## src/rtl/imm_gen_pipe.sv

```systemverilog
// RISC-V decode-stage immediate generator. It decodes the immediate, format, legality
// and PC-relative target, then buffers each result in a 2-entry in-order FIFO.
module imm_gen_pipe #(
    parameter int DWIDTH = 32,
    parameter int AWIDTH = 32
) (
    input  logic              clk,
    input  logic              reset,
    input  logic              flush_i,
    input  logic              insn_valid_i,
    output logic              insn_ready_o,
    input  logic [31:0]       insn_i,
    input  logic [AWIDTH-1:0] pc_i,
    output logic              imm_valid_o,
    input  logic              imm_ready_i,
    output logic [DWIDTH-1:0] imm_o,
    output logic [2:0]        fmt_o,
    output logic [AWIDTH-1:0] target_o,
    output logic [31:0]       insn_o,
    output logic [AWIDTH-1:0] pc_o,
    output logic              illegal_o
);
    localparam bit RV64 = (DWIDTH == 64);

    localparam logic [2:0] FMT_NONE  = 3'd0;
    localparam logic [2:0] FMT_I     = 3'd1;
    localparam logic [2:0] FMT_S     = 3'd2;
    localparam logic [2:0] FMT_B     = 3'd3;
    localparam logic [2:0] FMT_U     = 3'd4;
    localparam logic [2:0] FMT_J     = 3'd5;
    localparam logic [2:0] FMT_SHAMT = 3'd6;

    localparam logic [6:0] OPC_OP_IMM    = 7'b0010011;
    localparam logic [6:0] OPC_OP_IMM_32 = 7'b0011011;
    localparam logic [6:0] OPC_LOAD      = 7'b0000011;
    localparam logic [6:0] OPC_JALR      = 7'b1100111;
    localparam logic [6:0] OPC_STORE     = 7'b0100011;
    localparam logic [6:0] OPC_BRANCH    = 7'b1100011;
    localparam logic [6:0] OPC_LUI       = 7'b0110111;
    localparam logic [6:0] OPC_AUIPC     = 7'b0010111;
    localparam logic [6:0] OPC_JAL       = 7'b1101111;

    typedef struct packed {
        logic [DWIDTH-1:0] imm;
        logic [2:0]        fmt;
        logic [AWIDTH-1:0] target;
        logic [31:0]       insn;
        logic [AWIDTH-1:0] pc;
        logic              illegal;
    } entry_t;

    logic [DWIDTH-1:0] imm_s;
    logic [2:0]        fmt_s;
    logic              illegal_s;
    logic              pc_rel_s;
    logic              shift_f3_s;
    logic              shamt_ok_s;
    logic [AWIDTH-1:0] target_s;
    entry_t            wr_entry_s;
    entry_t            head_s;

    entry_t            mem_q [2];
    logic [1:0]        count_q, count_d;
    logic              wr_ptr_q, wr_ptr_d;
    logic              rd_ptr_q, rd_ptr_d;
    logic              push_s, pop_s;

    // Combinational decode of the offered instruction
    always_comb begin
        imm_s      = '0;
        fmt_s      = FMT_NONE;
        illegal_s  = 1'b1;
        pc_rel_s   = 1'b0;
        shift_f3_s = (insn_i[14:12] == 3'b001) || (insn_i[14:12] == 3'b101);
        // RV64 shamt takes bit 25, so only bits [31:26] are checked there
        if (RV64) begin
            shamt_ok_s = (insn_i[31:26] == 6'b000000) || (insn_i[31:26] == 6'b010000);
        end else begin
            shamt_ok_s = (insn_i[31:25] == 7'b0000000) || (insn_i[31:25] == 7'b0100000);
        end
        if (insn_i[1:0] == 2'b11) begin
            case (insn_i[6:0])
                OPC_OP_IMM, OPC_OP_IMM_32: begin
                    if ((insn_i[6:0] == OPC_OP_IMM_32) && !RV64) begin
                        illegal_s = 1'b1;
                    end else if (shift_f3_s) begin
                        if (shamt_ok_s) begin
                            fmt_s     = FMT_SHAMT;
                            illegal_s = 1'b0;
                            if (RV64 && (insn_i[6:0] == OPC_OP_IMM)) begin
                                imm_s = DWIDTH'(insn_i[25:20]);
                            end else begin
                                imm_s = DWIDTH'(insn_i[24:20]);
                            end
                        end else begin
                            illegal_s = 1'b1;
                        end
                    end else begin
                        fmt_s     = FMT_I;
                        illegal_s = 1'b0;
                        imm_s     = DWIDTH'(signed'(insn_i[31:20]));
                    end
                end
                OPC_LOAD, OPC_JALR: begin
                    fmt_s     = FMT_I;
                    illegal_s = 1'b0;
                    imm_s     = DWIDTH'(signed'(insn_i[31:20]));
                end
                OPC_STORE: begin
                    fmt_s     = FMT_S;
                    illegal_s = 1'b0;
                    imm_s     = DWIDTH'(signed'({insn_i[31:25], insn_i[11:7]}));
                end
                OPC_BRANCH: begin
                    fmt_s     = FMT_B;
                    illegal_s = 1'b0;
                    pc_rel_s  = 1'b1;
                    imm_s     = DWIDTH'(signed'({insn_i[31], insn_i[7], insn_i[30:25],
                                                 insn_i[11:8], 1'b0}));
                end
                OPC_LUI, OPC_AUIPC: begin
                    fmt_s     = FMT_U;
                    illegal_s = 1'b0;
                    pc_rel_s  = (insn_i[6:0] == OPC_AUIPC);
                    imm_s     = DWIDTH'(signed'({insn_i[31:12], 12'd0}));
                end
                OPC_JAL: begin
                    fmt_s     = FMT_J;
                    illegal_s = 1'b0;
                    pc_rel_s  = 1'b1;
                    imm_s     = DWIDTH'(signed'({insn_i[31], insn_i[19:12], insn_i[20],
                                                 insn_i[30:21], 1'b0}));
                end
                default: begin
                    illegal_s = 1'b1;
                end
            endcase
        end else begin
            illegal_s = 1'b1;
        end
    end

    assign target_s   = pc_rel_s ? (pc_i + imm_s[AWIDTH-1:0]) : pc_i;
    assign wr_entry_s = '{imm: imm_s, fmt: fmt_s, target: target_s, insn: insn_i,
                          pc: pc_i, illegal: illegal_s};

    assign insn_ready_o = (count_q != 2'd2);
    assign imm_valid_o  = (count_q != 2'd0);
    assign push_s       = insn_valid_i && insn_ready_o && !flush_i;
    assign pop_s        = imm_valid_o && imm_ready_i && !flush_i;

    // FIFO pointer and occupancy next-state; flush wins over push and pop
    always_comb begin
        count_d  = count_q;
        wr_ptr_d = wr_ptr_q;
        rd_ptr_d = rd_ptr_q;
        if (flush_i) begin
            count_d  = 2'd0;
            wr_ptr_d = 1'b0;
            rd_ptr_d = 1'b0;
        end else begin
            wr_ptr_d = push_s ? ~wr_ptr_q : wr_ptr_q;
            rd_ptr_d = pop_s ? ~rd_ptr_q : rd_ptr_q;
            case ({push_s, pop_s})
                2'b10:   count_d = count_q + 2'd1;
                2'b01:   count_d = count_q - 2'd1;
                default: count_d = count_q;
            endcase
        end
    end

    // FIFO state registers and entry storage
    always_ff @(posedge clk or posedge reset) begin
        if (reset) begin
            count_q  <= 2'd0;
            wr_ptr_q <= 1'b0;
            rd_ptr_q <= 1'b0;
            for (int i = 0; i < 2; i++) begin
                mem_q[i] <= '0;
            end
        end else begin
            count_q  <= count_d;
            wr_ptr_q <= wr_ptr_d;
            rd_ptr_q <= rd_ptr_d;
            if (push_s) begin
                mem_q[wr_ptr_q] <= wr_entry_s;
            end
        end
    end

    assign head_s    = imm_valid_o ? mem_q[rd_ptr_q] : '0;
    assign imm_o     = head_s.imm;
    assign fmt_o     = head_s.fmt;
    assign target_o  = head_s.target;
    assign insn_o    = head_s.insn;
    assign pc_o      = head_s.pc;
    assign illegal_o = head_s.illegal;
endmodule

```

## config.mk

```make
export PLATFORM = asap7
export DESIGN_NAME = imm_gen_pipe
export DESIGN_NICKNAME = d
export VERILOG_FILES = /design/src/rtl/imm_gen_pipe.sv
export SDC_FILE = /design/constraint.sdc
export NUM_CORES = 1
export LEC_CHECK = 0
export ABC_CLOCK_PERIOD_IN_PS = 1080
export BUFFER_PORTS_ARGS = -buffer_cell BUFx2_ASAP7_75t_R
export CAP_MARGIN = 10
export CORE_MARGIN = 0.75
export CORE_UTILIZATION = 55
export CORNER = TC
export CTS_CLUSTER_DIAMETER = 30
export DETAILED_ROUTE_END_ITERATION = 7
export PLACE_DENSITY_LB_ADDON = 0.15
export SLEW_MARGIN = 5
export SYNTH_ARGS = -nofsm -noshare
export SYNTH_HDL_FRONTEND = slang
export SYNTH_SLANG_ARGS = --single-unit
```

## constraint.sdc

```tcl
# times in ps, capacitances in fF
create_clock -name clk -period 1080 [get_ports clk]
set_input_delay 216 -clock clk [delete_from_list [all_inputs] [get_ports clk]]
set_output_delay 216 -clock clk [all_outputs]
set_load 1 [all_outputs]
```

; Word level (Yosys, flattened, before mapping)
; Index checks and enable logic that the tools add are counted.
[word_totals]
ff_bits = 268
in_bits = 69
output_inout_bits = 134
elab_cells = 90
[op_classes]
n_addsub = 3
order_cmp = 3
n_eq_ne = 16
n_mux = 31
bitwise = 4
reduce_logical = 18
[ops]
columns = cell, n
row1 = 132-bit 2-to-1 mux, 5
row2 = 264-bit bitwise mux, 1
row3 = 32-bit one-hot mux with 6 select lines, 1
row4 = 132-bit demux with 1-bit select, 1
row5 = 32-bit 2-to-1 mux, 4
row6 = 32-bit adder, 1
row7 = "7-bit by 5-bit equality test with 1-bit output, second input constant", 3
row8 = "7-bit by 6-bit equality test with 1-bit output, second input constant", 3
row9 = "7-bit equality test, second input constant", 3
row10 = 3-bit one-hot mux with 6 select lines, 1
row11 = 3-bit 2-to-1 mux, 4
row12 = 1-bit 2-to-1 mux, 9
row13 = 2-bit OR reduction, 4
row14 = "7-bit by 2-bit equality test with 1-bit output, second input constant", 1
row15 = 7-bit zero test, 1
row16 = 7-bit OR reduction, 1
row17 = 2-bit nonzero test, 3
row18 = 1-bit logical AND, 5
row19 = 5-bit 2-to-1 mux, 1
row20 = "2-bit equality test, second input constant", 2
row21 = "2-bit >= comparator, second input constant", 2
row22 = 1-bit NOT with 2-bit output, 2
row23 = 1-bit one-hot mux with 2 select lines, 2
row24 = 2-bit one-hot mux with 2 select lines, 1
row25 = other kinds (12), 14

; Depth between registers and ports, before layout
; Gate-level depths: netlist of the first run.
[logic_depth]
ltp_word = 10
depth_mapped = 18
mapped_depth_nobuf = 16

; Least setup slack after synthesis of the first run
; No wires, ideal clock.
[synth_path]
path_kind = input to register
from = in insn_i[28]
to = reg mem_q[219] (netlist name)
setup_time_ps = 28.2
t_arrival_ps = 710.5
required_time_ps = 1051.8
setup_slack_ps = 341.3
path_stages = 16
n_path_buf = 2
path_cell_list = BUFx3 > OR4x1 > OA211x2 > OA211x2 > BUFx6f > OAI22x1 > FAx1 > NAND2x1 > AOI221x1 > OA31x2 > AOI22x1 > AO211x2 > AO21x1 > XNOR2x2 > OA211x2 > AOI211x1
[synth_between]
elab_chain_len = 10
word_cells_on_any_way = 11
classes_between = 1 x add/sub / 1 x eq/ne / 7 x mux / 2 x reduce/logical
[synth_lines]
columns = item, line_no
row1 = from (decl), 12  ; input logic [31:0] insn_i,
row2 = 7-bit by 6-bit equality test with 1-bit output / 7-bit zero test (equally long branches), 79  ; shamt_ok_s = (insn_i[31:25] == 7'b0000000) || (insn_i[31:25] == 7'b0100000);
row3 = 1-bit logical OR (*), 79
row4 = 5-bit 2-to-1 mux (*), 87  ; if (shamt_ok_s) begin
row5 = 32-bit 2-to-1 mux (*), 86  ; end else if (shift_f3_s) begin
row6 = 32-bit 2-to-1 mux (*), 84  ; if ((insn_i[6:0] == OPC_OP_IMM_32) && !RV64) begin
row7 = 32-bit one-hot mux with 6 select lines (*), 82  ; case (insn_i[6:0])
row8 = 32-bit 2-to-1 mux (*), 81  ; if (insn_i[1:0] == 2'b11) begin
row9 = via imm_s[1], 52  ; logic [DWIDTH-1:0] imm_s;
row10 = 32-bit adder (*), 143  ; assign target_s = pc_rel_s ? (pc_i + imm_s[AWIDTH-1:0]) : pc_i;
row11 = 32-bit 2-to-1 mux (*), 143
row12 = 264-bit bitwise mux (*), 186  ; mem_q[wr_ptr_q] <= wr_entry_s;
row13 = "to (signal, indexed assignment)", 186
row14 = to (decl), 62  ; entry_t mem_q [2];
; The timed path passes the listed nets; every way through them passes the cells marked *.
; A chain may end at the register's enable or synchronous reset.

; Worst setup path in the final report of the first run
[layout_path]
from = in insn_i[4]
to = reg mem_q[87] (netlist name)
[layout_between]
elab_chain_len = 7
word_cells_on_any_way = 21
classes_between = 1 x add/sub / 9 x eq/ne / 7 x mux / 4 x reduce/logical
[layout_lines]
columns = item, line_no
row1 = "7-bit by 5-bit equality test with 1-bit output, or another cell as far along", "82, 84"
row2 = 32-bit 2-to-1 mux / 2-bit OR reduction (equally long branches), "84, 82"
row3 = 32-bit one-hot mux with 6 select lines (*), 82
row4 = 32-bit 2-to-1 mux (*), 81
row5 = via imm_s[1], 52
row6 = 32-bit adder (*), 143
row7 = 32-bit 2-to-1 mux (*), 143
row8 = 264-bit bitwise mux (*), 186
; Marked as above.

==> results of run 1 <==
[path summary, 6_finish.rpt]
path,start,to,slack (ps),cells after the start
worst max-delay path,insn_i[4],mem_q[87],343,15
min in group asynchronous,reset,count_q[1],139,2
worst min-delay path,mem_q[31],mem_q[31],57,1
max in group asynchronous,reset,mem_q[139],735,3
worst max register to register,count_q[1],mem_q[202],634,7
worst min register to register,mem_q[31],mem_q[31],57,1
[metrics by stage]
stage,power (µW),instances
after floorplan,669,2269
after global placement,717,2481
after detailed placement,721,2482
after CTS,943,2509
after global routing,973,2512
final,945,2512
[cells in the mapped netlist, types with 3 or more instances]
library cell  number
OR4x1             13
OR3x1             46
OR2x2             44
NAND3x1            4
OA31x2             9
AO211x2            4
BUFx4f             3
INVx1            187
AO221x1            9
MAJx2             12
AOI221x1           3
DFFASRHQNx1      266
OAI22x1            5
OR5x1              8
XOR2x2            14
BUFx2            151
OA211x2          160
AO32x1            10
NOR3x1             5
OA21x2           249
AO22x1             7
NAND2x1          355
AO21x1            97
BUFx6f             5
AND3x1            42
AND5x1            10
NOR2x1            28
AOI21x1           38
AND4x1            20
AND2x2            89
OAI21x1           25
XNOR2x1            5
BUFx3              7
AO31x2             3
AOI211x1           8
XNOR2x2           34
AOI22x1           13
[logic make-up (layout without fill, tap and decap cells)]
| logic type | count (synthesis) | in the layout | share of synthesized area [%] |
|---|---|---|---|
| simple gates | 668 | 668 | 22.8 |
| compound gates | 649 | 649 | 27.4 |
| buf+inv | 354 | 435 | 7.88 |
| flops | 266 | 266 | 38.0 |
| xor+xnor | 53 | 53 | 3.23 |
| fa+ha+maj | 13 | 13 | 0.670 |
| other cells | 1 | 266 | 0.0165 |
[layout make-up]
class / count / share of cell area (%)
Clock inverter: 1 / 0.109
Tap cell: 162 / 1.61
Sequential cell: 266 / 34.3
Clock buffer: 26 / 2.15
Timing Repair Buffer: 220 / 6.12
Tie cell: 266 / 3.96
Inverter: 188 / 2.82
Multi-Input combinational cell: 1383 / 48.9
[routing by layer]
metal / vias to the layer above / track usage [%] / wire length (µm)
M7: - / 0 / 0
M6: 0 / 0 / 3
M5: 2 / 2.36 / 160
M4: 173 / 3.46 / 916
M3: 1696 / 27.5 / 3170
M2: 11500 / 36.7 / 2460
M1: 7218 / - / -
[flip-flops by register name (all words and copies together), names as in the netlist]
| signal | flops |
|---|---|
| count_q | 2 |
| mem_q | 262 |
| rd_ptr_q | 1 |
| wr_ptr_q | 1 |
[worst register-to-register path, stage delays in order (launching register included)]
cell         delay, ps
DFFASRHQNx1         67
INVx1               26
AO21x1              34
OR3x1               34
BUFx10              32
BUFx6f              86
AND2x2             127
AOI21x1             13
[where the power goes]
part           leakage (µW)  internal (µW)  switching (µW)
combinational         0.165            158             146
sequential           0.0488            369            46.1
clock               0.00979            121             104
==> flow_metrics.env, run 1 <==
export IMPL_ys_seq_area_share_pct=38.0
export IMPL_wl_per_cell_um=2.67
export IMPL_finalMaxSlewViolations=7
export IMPL_powerDensity_mw_per_mm2=3220
export IMPL_vias=20600
export IMPL_postCtsSetupBuffers=0
export IMPL_multiInputGateArea_um2=144
export IMPL_grt_pass1_vias=17800
export IMPL_synthesis_area_um2=266
export IMPL_die_h_um=23.5
export IMPL_mostFrequentLayoutCells="NAND2x1, DFFASRHQNx1, TIEHIx1"
export IMPL_synth_seq_cells=266
export IMPL_max_cap_violations=0
export IMPL_wl_um=6710
export IMPL_grt_overflow=0
export IMPL_cts_root_buf="BUFx8"
export IMPL_cpPeakStageDelay_ps=77
export IMPL_path_clk_slew_ps=17
export IMPL_path_buf_inv=2
export IMPL_final_util_pct=61.3
export IMPL_rsz0062_at_grt="no"
export IMPL_whs_ps=57.3
export IMPL_hold_violations=0
export IMPL_worst_path_max_fanout=11
export IMPL_syn_inst=2004
export IMPL_insertion_delay_ps=87
export IMPL_start_util_pct=55.4
export IMPL_cts_tree="done"
export IMPL_crit_type="in2reg"
export IMPL_postLayoutSetupSlackWorst_ps=343
export IMPL_postRouteAntennaNets=0
export IMPL_drt_iter0_drc=483
export IMPL_tns_ps=0
export IMPL_drive_gt1_share_pct=37.4
export IMPL_dp_slack_ps=266
export IMPL_cts_resized=0
export IMPL_skew_ps=8.83
export IMPL_firstDrtPassIters=4
export IMPL_grt_max_degree=153
export IMPL_crit_path_start_kind="input port"
export IMPL_crit_top_cell="OA211x2"
export IMPL_final_area_um2=294
export IMPL_io_pins=203
export IMPL_dieWidth_um=23.5
export IMPL_htree_levels=1
export IMPL_drc=0
export IMPL_slowest_stage="OR5x1"
export IMPL_row_count=81
export IMPL_synthArstFlopShare_pct=100
export IMPL_grt_pass1_wl_um=10100
export IMPL_yosysUniqueCellTypes=48
export IMPL_viasPerCell=8.20
export IMPL_hold_buffers=0
export IMPL_mostFrequentLayoutCell="NAND2x1"
export IMPL_diodes=0
export IMPL_fin_nets=2411
export IMPL_endpoint_kind="flop"
export IMPL_cp_cell_sequence="BUFx2 -> INVx1 -> OR5x1 -> OA211x2 -> OAI22x1 -> FAx1 -> NAND2x1 -> AOI221x1 -> OA31x2 -> AOI22x1 -> AO211x2 -> AO21x1 -> XNOR2x2 -> OA211x2 -> AOI211x1"
export IMPL_period_minus_slack_ps=737
export IMPL_hold_class="reg2reg"
export IMPL_io_buffers=202
export IMPL_status="finished with violations"
export IMPL_violations="max-slew violations"
export IMPL_synth_warnings=1
export IMPL_hpwl_um=4790
export IMPL_post_dp_cell_area_um2=286
export IMPL_ff_latch_area_um2=101
export IMPL_yosysTopAreaCell="DFFASRHQNx1"
export IMPL_cp_top_family="compound AO/OA/AOI/OAI gates"
export IMPL_cp_required_ps=1140
export IMPL_coreArea_um2=479
export IMPL_grt_total_usage_pct=14.2
export IMPL_worst_slew_pin_slew_ps=321
export IMPL_area_growth_pct=10.6
export IMPL_slew_headroom_pct=-0.224
export IMPL_synth_top_area_share_pct=38.0
export IMPL_cp_data_arrival_time_ps=797
export IMPL_vdd_drop_max_uv=1950
export IMPL_synthTopCellsByArea="DFFASRHQNx1, NAND2x1, OA21x2, OA211x2, BUFx2"
export IMPL_setup_viol=0
export IMPL_fillers=2635
export IMPL_min_period_over_period_pct=68.2
export IMPL_fmax_ghz=1.36
export IMPL_syn_area_per_cell_um2=0.133
export IMPL_synthFlopType="DFFASRHQNx1"
export IMPL_gp_congestion=0.625
export IMPL_die_area_um2=551
export IMPL_numCtsBuffers=16
export IMPL_clk_path_buf_depth=3
export IMPL_leakagePower_uw=0.223
export IMPL_cts_sinks=266
Power figures use the tool's default switching activity.
==> run 2, diff against run 1 <==
--- a/config.mk
+++ b/config.mk
@@ -5,7 +5,7 @@
 export SDC_FILE = /design/constraint.sdc
 export NUM_CORES = 1
 export LEC_CHECK = 0
-export ABC_CLOCK_PERIOD_IN_PS = 1080
+export ABC_CLOCK_PERIOD_IN_PS = 760
 export BUFFER_PORTS_ARGS = -buffer_cell BUFx2_ASAP7_75t_R
 export CAP_MARGIN = 10
 export CORE_MARGIN = 0.75
==> constraint.sdc (replaced) <==
# times in ps, capacitances in fF
create_clock -name clk -period 760 [get_ports clk]
set_input_delay 152 -clock clk [delete_from_list [all_inputs] [get_ports clk]]
set_output_delay 152 -clock clk [all_outputs]
set_load 1 [all_outputs]
==> run 2 against run 1 <==
The flow still finishes with violations (max-slew violations). Via count down 0.21%. Largest cell class unchanged. Critical path depth up 2. Critical endpoint unchanged. Final area up 0.43%. Non-clock buffer count up 19. Clock-buffer cell count down 4. Clock skew down 0.25 ps. Critical path type unchanged. Clock power up 35%.
==> flow_metrics.env, run 2 (synthesis results as in run 1) <==
export IMPL_status="finished with violations"
export IMPL_violations="max-slew violations"
export IMPL_largest_reg_flops=262
export IMPL_layout_cells_non_filler=2530
export IMPL_gp_congestion=0.664
export IMPL_hold_buffers=0
export IMPL_firstDrtPassIters=4
export IMPL_mostFrequentLayoutCells="NAND2x1, DFFASRHQNx1, TIEHIx1"
export IMPL_finalMaxSlewViolations=28
export IMPL_hpwl_um=4830
export IMPL_post_dp_cell_area_um2=288
export IMPL_start_util_pct=55.4
export IMPL_drc=0
export IMPL_row_count=81
export IMPL_fillers=2607
export IMPL_io_pins=203
export IMPL_rsz0062_at_grt="no"
export IMPL_min_period_over_period_pct=85.9
export IMPL_crit_type="in2reg"
export IMPL_final_area_um2=295
export IMPL_grt_total_usage_pct=14.3
export IMPL_max_cap_violations=0
export IMPL_wl_per_cell_um=2.65
export IMPL_wl_um=6710
export IMPL_place_inst=2501
export IMPL_cts_resized=0
export IMPL_insertion_delay_ps=87
export IMPL_grt_max_degree=137
export IMPL_hold_violations=0
export IMPL_grt_overflow=0
export IMPL_cts_sinks=266
export IMPL_crit_path_start_kind="input port"
export IMPL_drt_iter0_drc=616
export IMPL_skew_ps=8.59
export IMPL_io_buffers=202
export IMPL_area_growth_pct=11.1
export IMPL_die_h_um=23.5
export IMPL_dieWidth_um=23.5
export IMPL_drive_gt1_share_pct=37.9
export IMPL_diodes=0
export IMPL_whs_ps=57.3
export IMPL_dp_slack_ps=24.7
export IMPL_htree_levels=1
export IMPL_grt_pass1_wl_um=10100
export IMPL_slew_headroom_pct=-8.12
export IMPL_worst_path_max_fanout=7
export IMPL_postRouteAntennaNets=0
export IMPL_fmax_ghz=1.53
export IMPL_clk_path_buf_depth=3
export IMPL_endpoint_kind="flop"
export IMPL_setup_viol=0
export IMPL_regMostFlops="mem_q"
export IMPL_powerDensity_mw_per_mm2=4500
export IMPL_viasPerCell=8.12
export IMPL_tns_ps=0
export IMPL_fin_nets=2430
export IMPL_mostFrequentLayoutCell="NAND2x1"
export IMPL_cp_required_ps=822
export IMPL_path_clk_slew_ps=16
export IMPL_leakagePower_uw=0.225
export IMPL_cp_data_arrival_time_ps=715
export IMPL_period_minus_slack_ps=653
export IMPL_worst_slew_pin_slew_ps=346
export IMPL_postLayoutSetupSlackWorst_ps=107
export IMPL_cts_tree="done"
export IMPL_vias=20600
export IMPL_die_area_um2=551
export IMPL_grt_pass1_vias=17800
export IMPL_coreArea_um2=479
export IMPL_reg_top3="mem_q x262, count_q x2"
export IMPL_vdd_drop_max_uv=2650
export IMPL_postCtsSetupBuffers=0
export IMPL_hold_class="reg2reg"
export IMPL_numCtsBuffers=16
export IMPL_cts_root_buf="BUFx8"
==> run 2: cell count changes in the layout (fill, tap and decap cells not counted), sizes merged <==
cell | previous run | this run
CKINVDC | 1 | 0
BUF | 246 | 261
INV | 188 | 192
==> run 2: area by class of cell <==
type,count,area (µm²),area share [%]
clock inverters,4,0.335,0.114
flip-flops and latches,266,101,34.2
inverters,188,8.34,2.83
well taps,162,4.72,1.60
repair buffers,239,19.9,6.74
tie cells,266,11.6,3.94
multi-input cells,1383,144,48.7
clock buffers,22,5.61,1.90
==> run 2: through the flow <==
stage	total power (µW)	utilization [%]
floorplan	948	-
global route	1370	61.6
finish	1330	61.6
CTS	1320	61.3
global placement	1020	60.0
detailed placement	1030	60.0
==> run 2: path summary, 6_finish.rpt <==
check / from / endpoint / slack (ps) / cells past startpoint
min: mem_q[85] / mem_q[85] / 57 / 1
max in group asynchronous: reset / mem_q[12] / 489 / 4
min reg2reg: mem_q[85] / mem_q[85] / 57 / 1
max: insn_i[6] / mem_q[87] / 107 / 17
max reg2reg: count_q[1] / mem_q[134] / 304 / 6
min in group asynchronous: reset / count_q[0] / 79 / 2
==> run 2: routing by layer <==
metal  routed length, µm  vias up  track usage [%]
M1                     -     7256                -
M2                  2470    11500             36.4
M3                  3140     1626             27.3
M4                   918      184             4.44
M5                   178        2             2.49
M6                     3        0                0
M7                     0        -                0
==> run 2: power by group <==
part,leakage [µW],switching [µW],internal (µW)
combinational,0.167,209,227
clock,0.00901,147,156
sequential,0.0488,65.1,524
==> run 2: critical path: stages <==
cell and delay [ps]:
BUFx2 24, OR2x2 32, OR5x1 74, OR2x2 36
NAND2x1 13, AO32x1 33, AND2x2 27, FAx1 31
NAND2x1 26, AOI221x1 21, OA31x2 34, AOI22x1 32
AO211x2 49, AO21x1 34, XNOR2x2 42, OA211x2 32
AOI211x1 16
==> run 3, diff against run 2 <==
--- a/config.mk
+++ b/config.mk
@@ -9,7 +9,7 @@
 export BUFFER_PORTS_ARGS = -buffer_cell BUFx2_ASAP7_75t_R
 export CAP_MARGIN = 10
 export CORE_MARGIN = 0.75
-export CORE_UTILIZATION = 55
+export CORE_UTILIZATION = 35
 export CORNER = TC
 export CTS_CLUSTER_DIAMETER = 30
 export DETAILED_ROUTE_END_ITERATION = 7
==> run 3 against run 2 <==
The run now ends clean. Die area grew 53%. Clock-buffer cell count grew 3. Non-clock buffer count grew 14. Register-to-register slack gained 23 ps. Sequential cell count is the same. Critical path depth is the same. Sequential share of layout area shrank 0.39 points. Routed wire length grew 14%. Maximum frequency grew 2.1%. Highest routed layer is now M5.
==> flow_metrics.env, run 3 (synthesis results as in run 1) <==
export IMPL_use_m2_pct=27.6
export IMPL_cp_cell_sequence="BUFx2 -> NAND2x2 -> OR5x1 -> OR2x2 -> NAND2x1 -> AO32x1 -> AND2x2 -> FAx1 -> NAND2x1 -> AOI221x1 -> OA31x2 -> AOI22x1 -> AO211x2 -> AO21x1 -> XNOR2x2 -> OA211x2 -> AOI211x1"
export IMPL_tns_ps=0
export IMPL_insertion_delay_ps=89
export IMPL_gp_congestion=0.596
export IMPL_vias=20600
export IMPL_cp_top_family="compound AO/OA/AOI/OAI gates"
export IMPL_cp_required_ps=820
export IMPL_fin_nets=2445
export IMPL_area_growth_pct=12.4
export IMPL_firstDrtPassIters=5
export IMPL_numCtsBuffers=17
export IMPL_crit_top_cell="NAND2x1"
export IMPL_min_period_over_period_pct=84.2
export IMPL_hold_buffers=0
export IMPL_fillers=3837
export IMPL_cts_root_buf="BUFx8"
export IMPL_die_area_um2=844
export IMPL_viasPerCell=7.80
export IMPL_finalPower_uw=1360
export IMPL_hpwl_um=5660
export IMPL_finalMaxSlewViolations=0
export IMPL_grt_total_usage_pct=10.7
export IMPL_cp_data_arrival_time_ps=700
export IMPL_post_dp_cell_area_um2=292
export IMPL_postCtsSetupBuffers=0
export IMPL_worst_slew_pin_slew_ps=282
export IMPL_grt_pass1_wl_um=11100
export IMPL_postRouteAntennaNets=0
export IMPL_slew_headroom_pct=11.9
export IMPL_status="finished, final reports clean"
export IMPL_worst_path_max_fanout=9
export IMPL_ff_latch_area_um2=101
export IMPL_endpoint_kind="flop"
export IMPL_crit_path_start_kind="input port"
export IMPL_path_buf_inv=1
export IMPL_gr_usage_m3_pct=20.8
export IMPL_mostFrequentLayoutCell="NAND2x1"
export IMPL_die_h_um=29.0
export IMPL_cpPeakStageDelay_ps=75
export IMPL_leakagePower_uw=0.226
export IMPL_final_area_um2=299
export IMPL_slowest_stage="OR5x1"
export IMPL_row_count=101
export IMPL_cts_resized=0
export IMPL_cts_sinks=266
export IMPL_multiInputGateArea_um2=144
export IMPL_grt_overflow=0
export IMPL_max_cap_violations=0
export IMPL_rsz0062_at_grt="no"
export IMPL_hold_class="reg2reg"
export IMPL_crit_type="in2reg"
export IMPL_drt_iter0_drc=468
export IMPL_powerDensity_mw_per_mm2=4540
export IMPL_whs_ps=57.3
export IMPL_busiest_layer="M2"
export IMPL_regMostFlops="mem_q"
export IMPL_wl_um=7680
export IMPL_vdd_drop_max_uv=1870
export IMPL_cts_tree="done"
export IMPL_grt_pass1_vias=17600
export IMPL_period_minus_slack_ps=640
export IMPL_m4_usage_pct=2.52
export IMPL_grt_max_degree=135
export IMPL_hold_violations=0
export IMPL_io_pins=203
export IMPL_setup_viol=0
export IMPL_wl_per_cell_um=2.91
export IMPL_skew_ps=7.99
export IMPL_largest_reg_flops=262
export IMPL_path_clk_slew_ps=17
export IMPL_htree_levels=1
export IMPL_coreArea_um2=751
export IMPL_diodes=0
export IMPL_mostFrequentLayoutCells="NAND2x1, DFFASRHQNx1, TIEHIx1"
export IMPL_drive_gt1_share_pct=38.3
export IMPL_dieWidth_um=29.0
export IMPL_reg_top3="mem_q x262, count_q x2"
export IMPL_fmax_ghz=1.56
export IMPL_clk_path_buf_depth=3
export IMPL_io_buffers=202
export IMPL_drc=0
export IMPL_start_util_pct=35.4
==> run 3: cell types whose count changed in the layout (fill, tap and decap cells not counted) <==
cell and change:
BUFx6f +7, INVx3 -1, BUFx24 -3, BUFx10 -1
BUFx8 +2, BUFx2 -2, BUFx3 +14, INVx5 -1
==> run 3: power by group <==
group	total (µW)	leakage, µW	switching, µW	internal [µW]
registers	589	0.0488	64.7	524
logic	438	0.167	212	225
clock network	329	0.0101	152	177
total	1360	0.226	429	927
==> run 3: path summary, 6_finish.rpt <==
check                      startpoint          to  slack [ps]  depth (start not counted)
hold reg to reg             mem_q[85]   mem_q[85]          57                          1
setup / recovery            insn_i[1]   mem_q[87]         120                         17
hold / removal              mem_q[85]   mem_q[85]          57                          1
setup reg to reg           count_q[1]   mem_q[92]         327                          7
max in group asynchronous       reset  mem_q[100]         484                          3
min in group asynchronous       reset  count_q[1]          78                          2
==> run 3: area by class of cell <==
type                    instances  area share [%]
multi-input cells            1383            48.2
inverters                     188            2.79
well taps                     253            2.47
tie cells                     266            3.90
clock inverters                 2          0.0537
repair buffers                253            6.70
flip-flops and latches        266            33.8
clock buffers                  25            2.15
==> run 3: through the flow <==
step                      utilization, %  setup WS, ps  std cells
after floorplan                        -          85.3       2269
after global placement              38.9          39.0       2609
after detailed placement            38.9          37.2       2609
after CTS                           39.8           128       2636
after global routing                39.8           110       2636
final                               39.8           120       2636
==> run 3: layer usage <==
metal	share of wire [%]	up-vias	wire length, µm
M1	-	7285	-
M2	43	12000	3280
M3	46	1165	3560
M4	8.8	159	674
M5	2.1	0	164
M6	0	0	0
M7	0	-	0
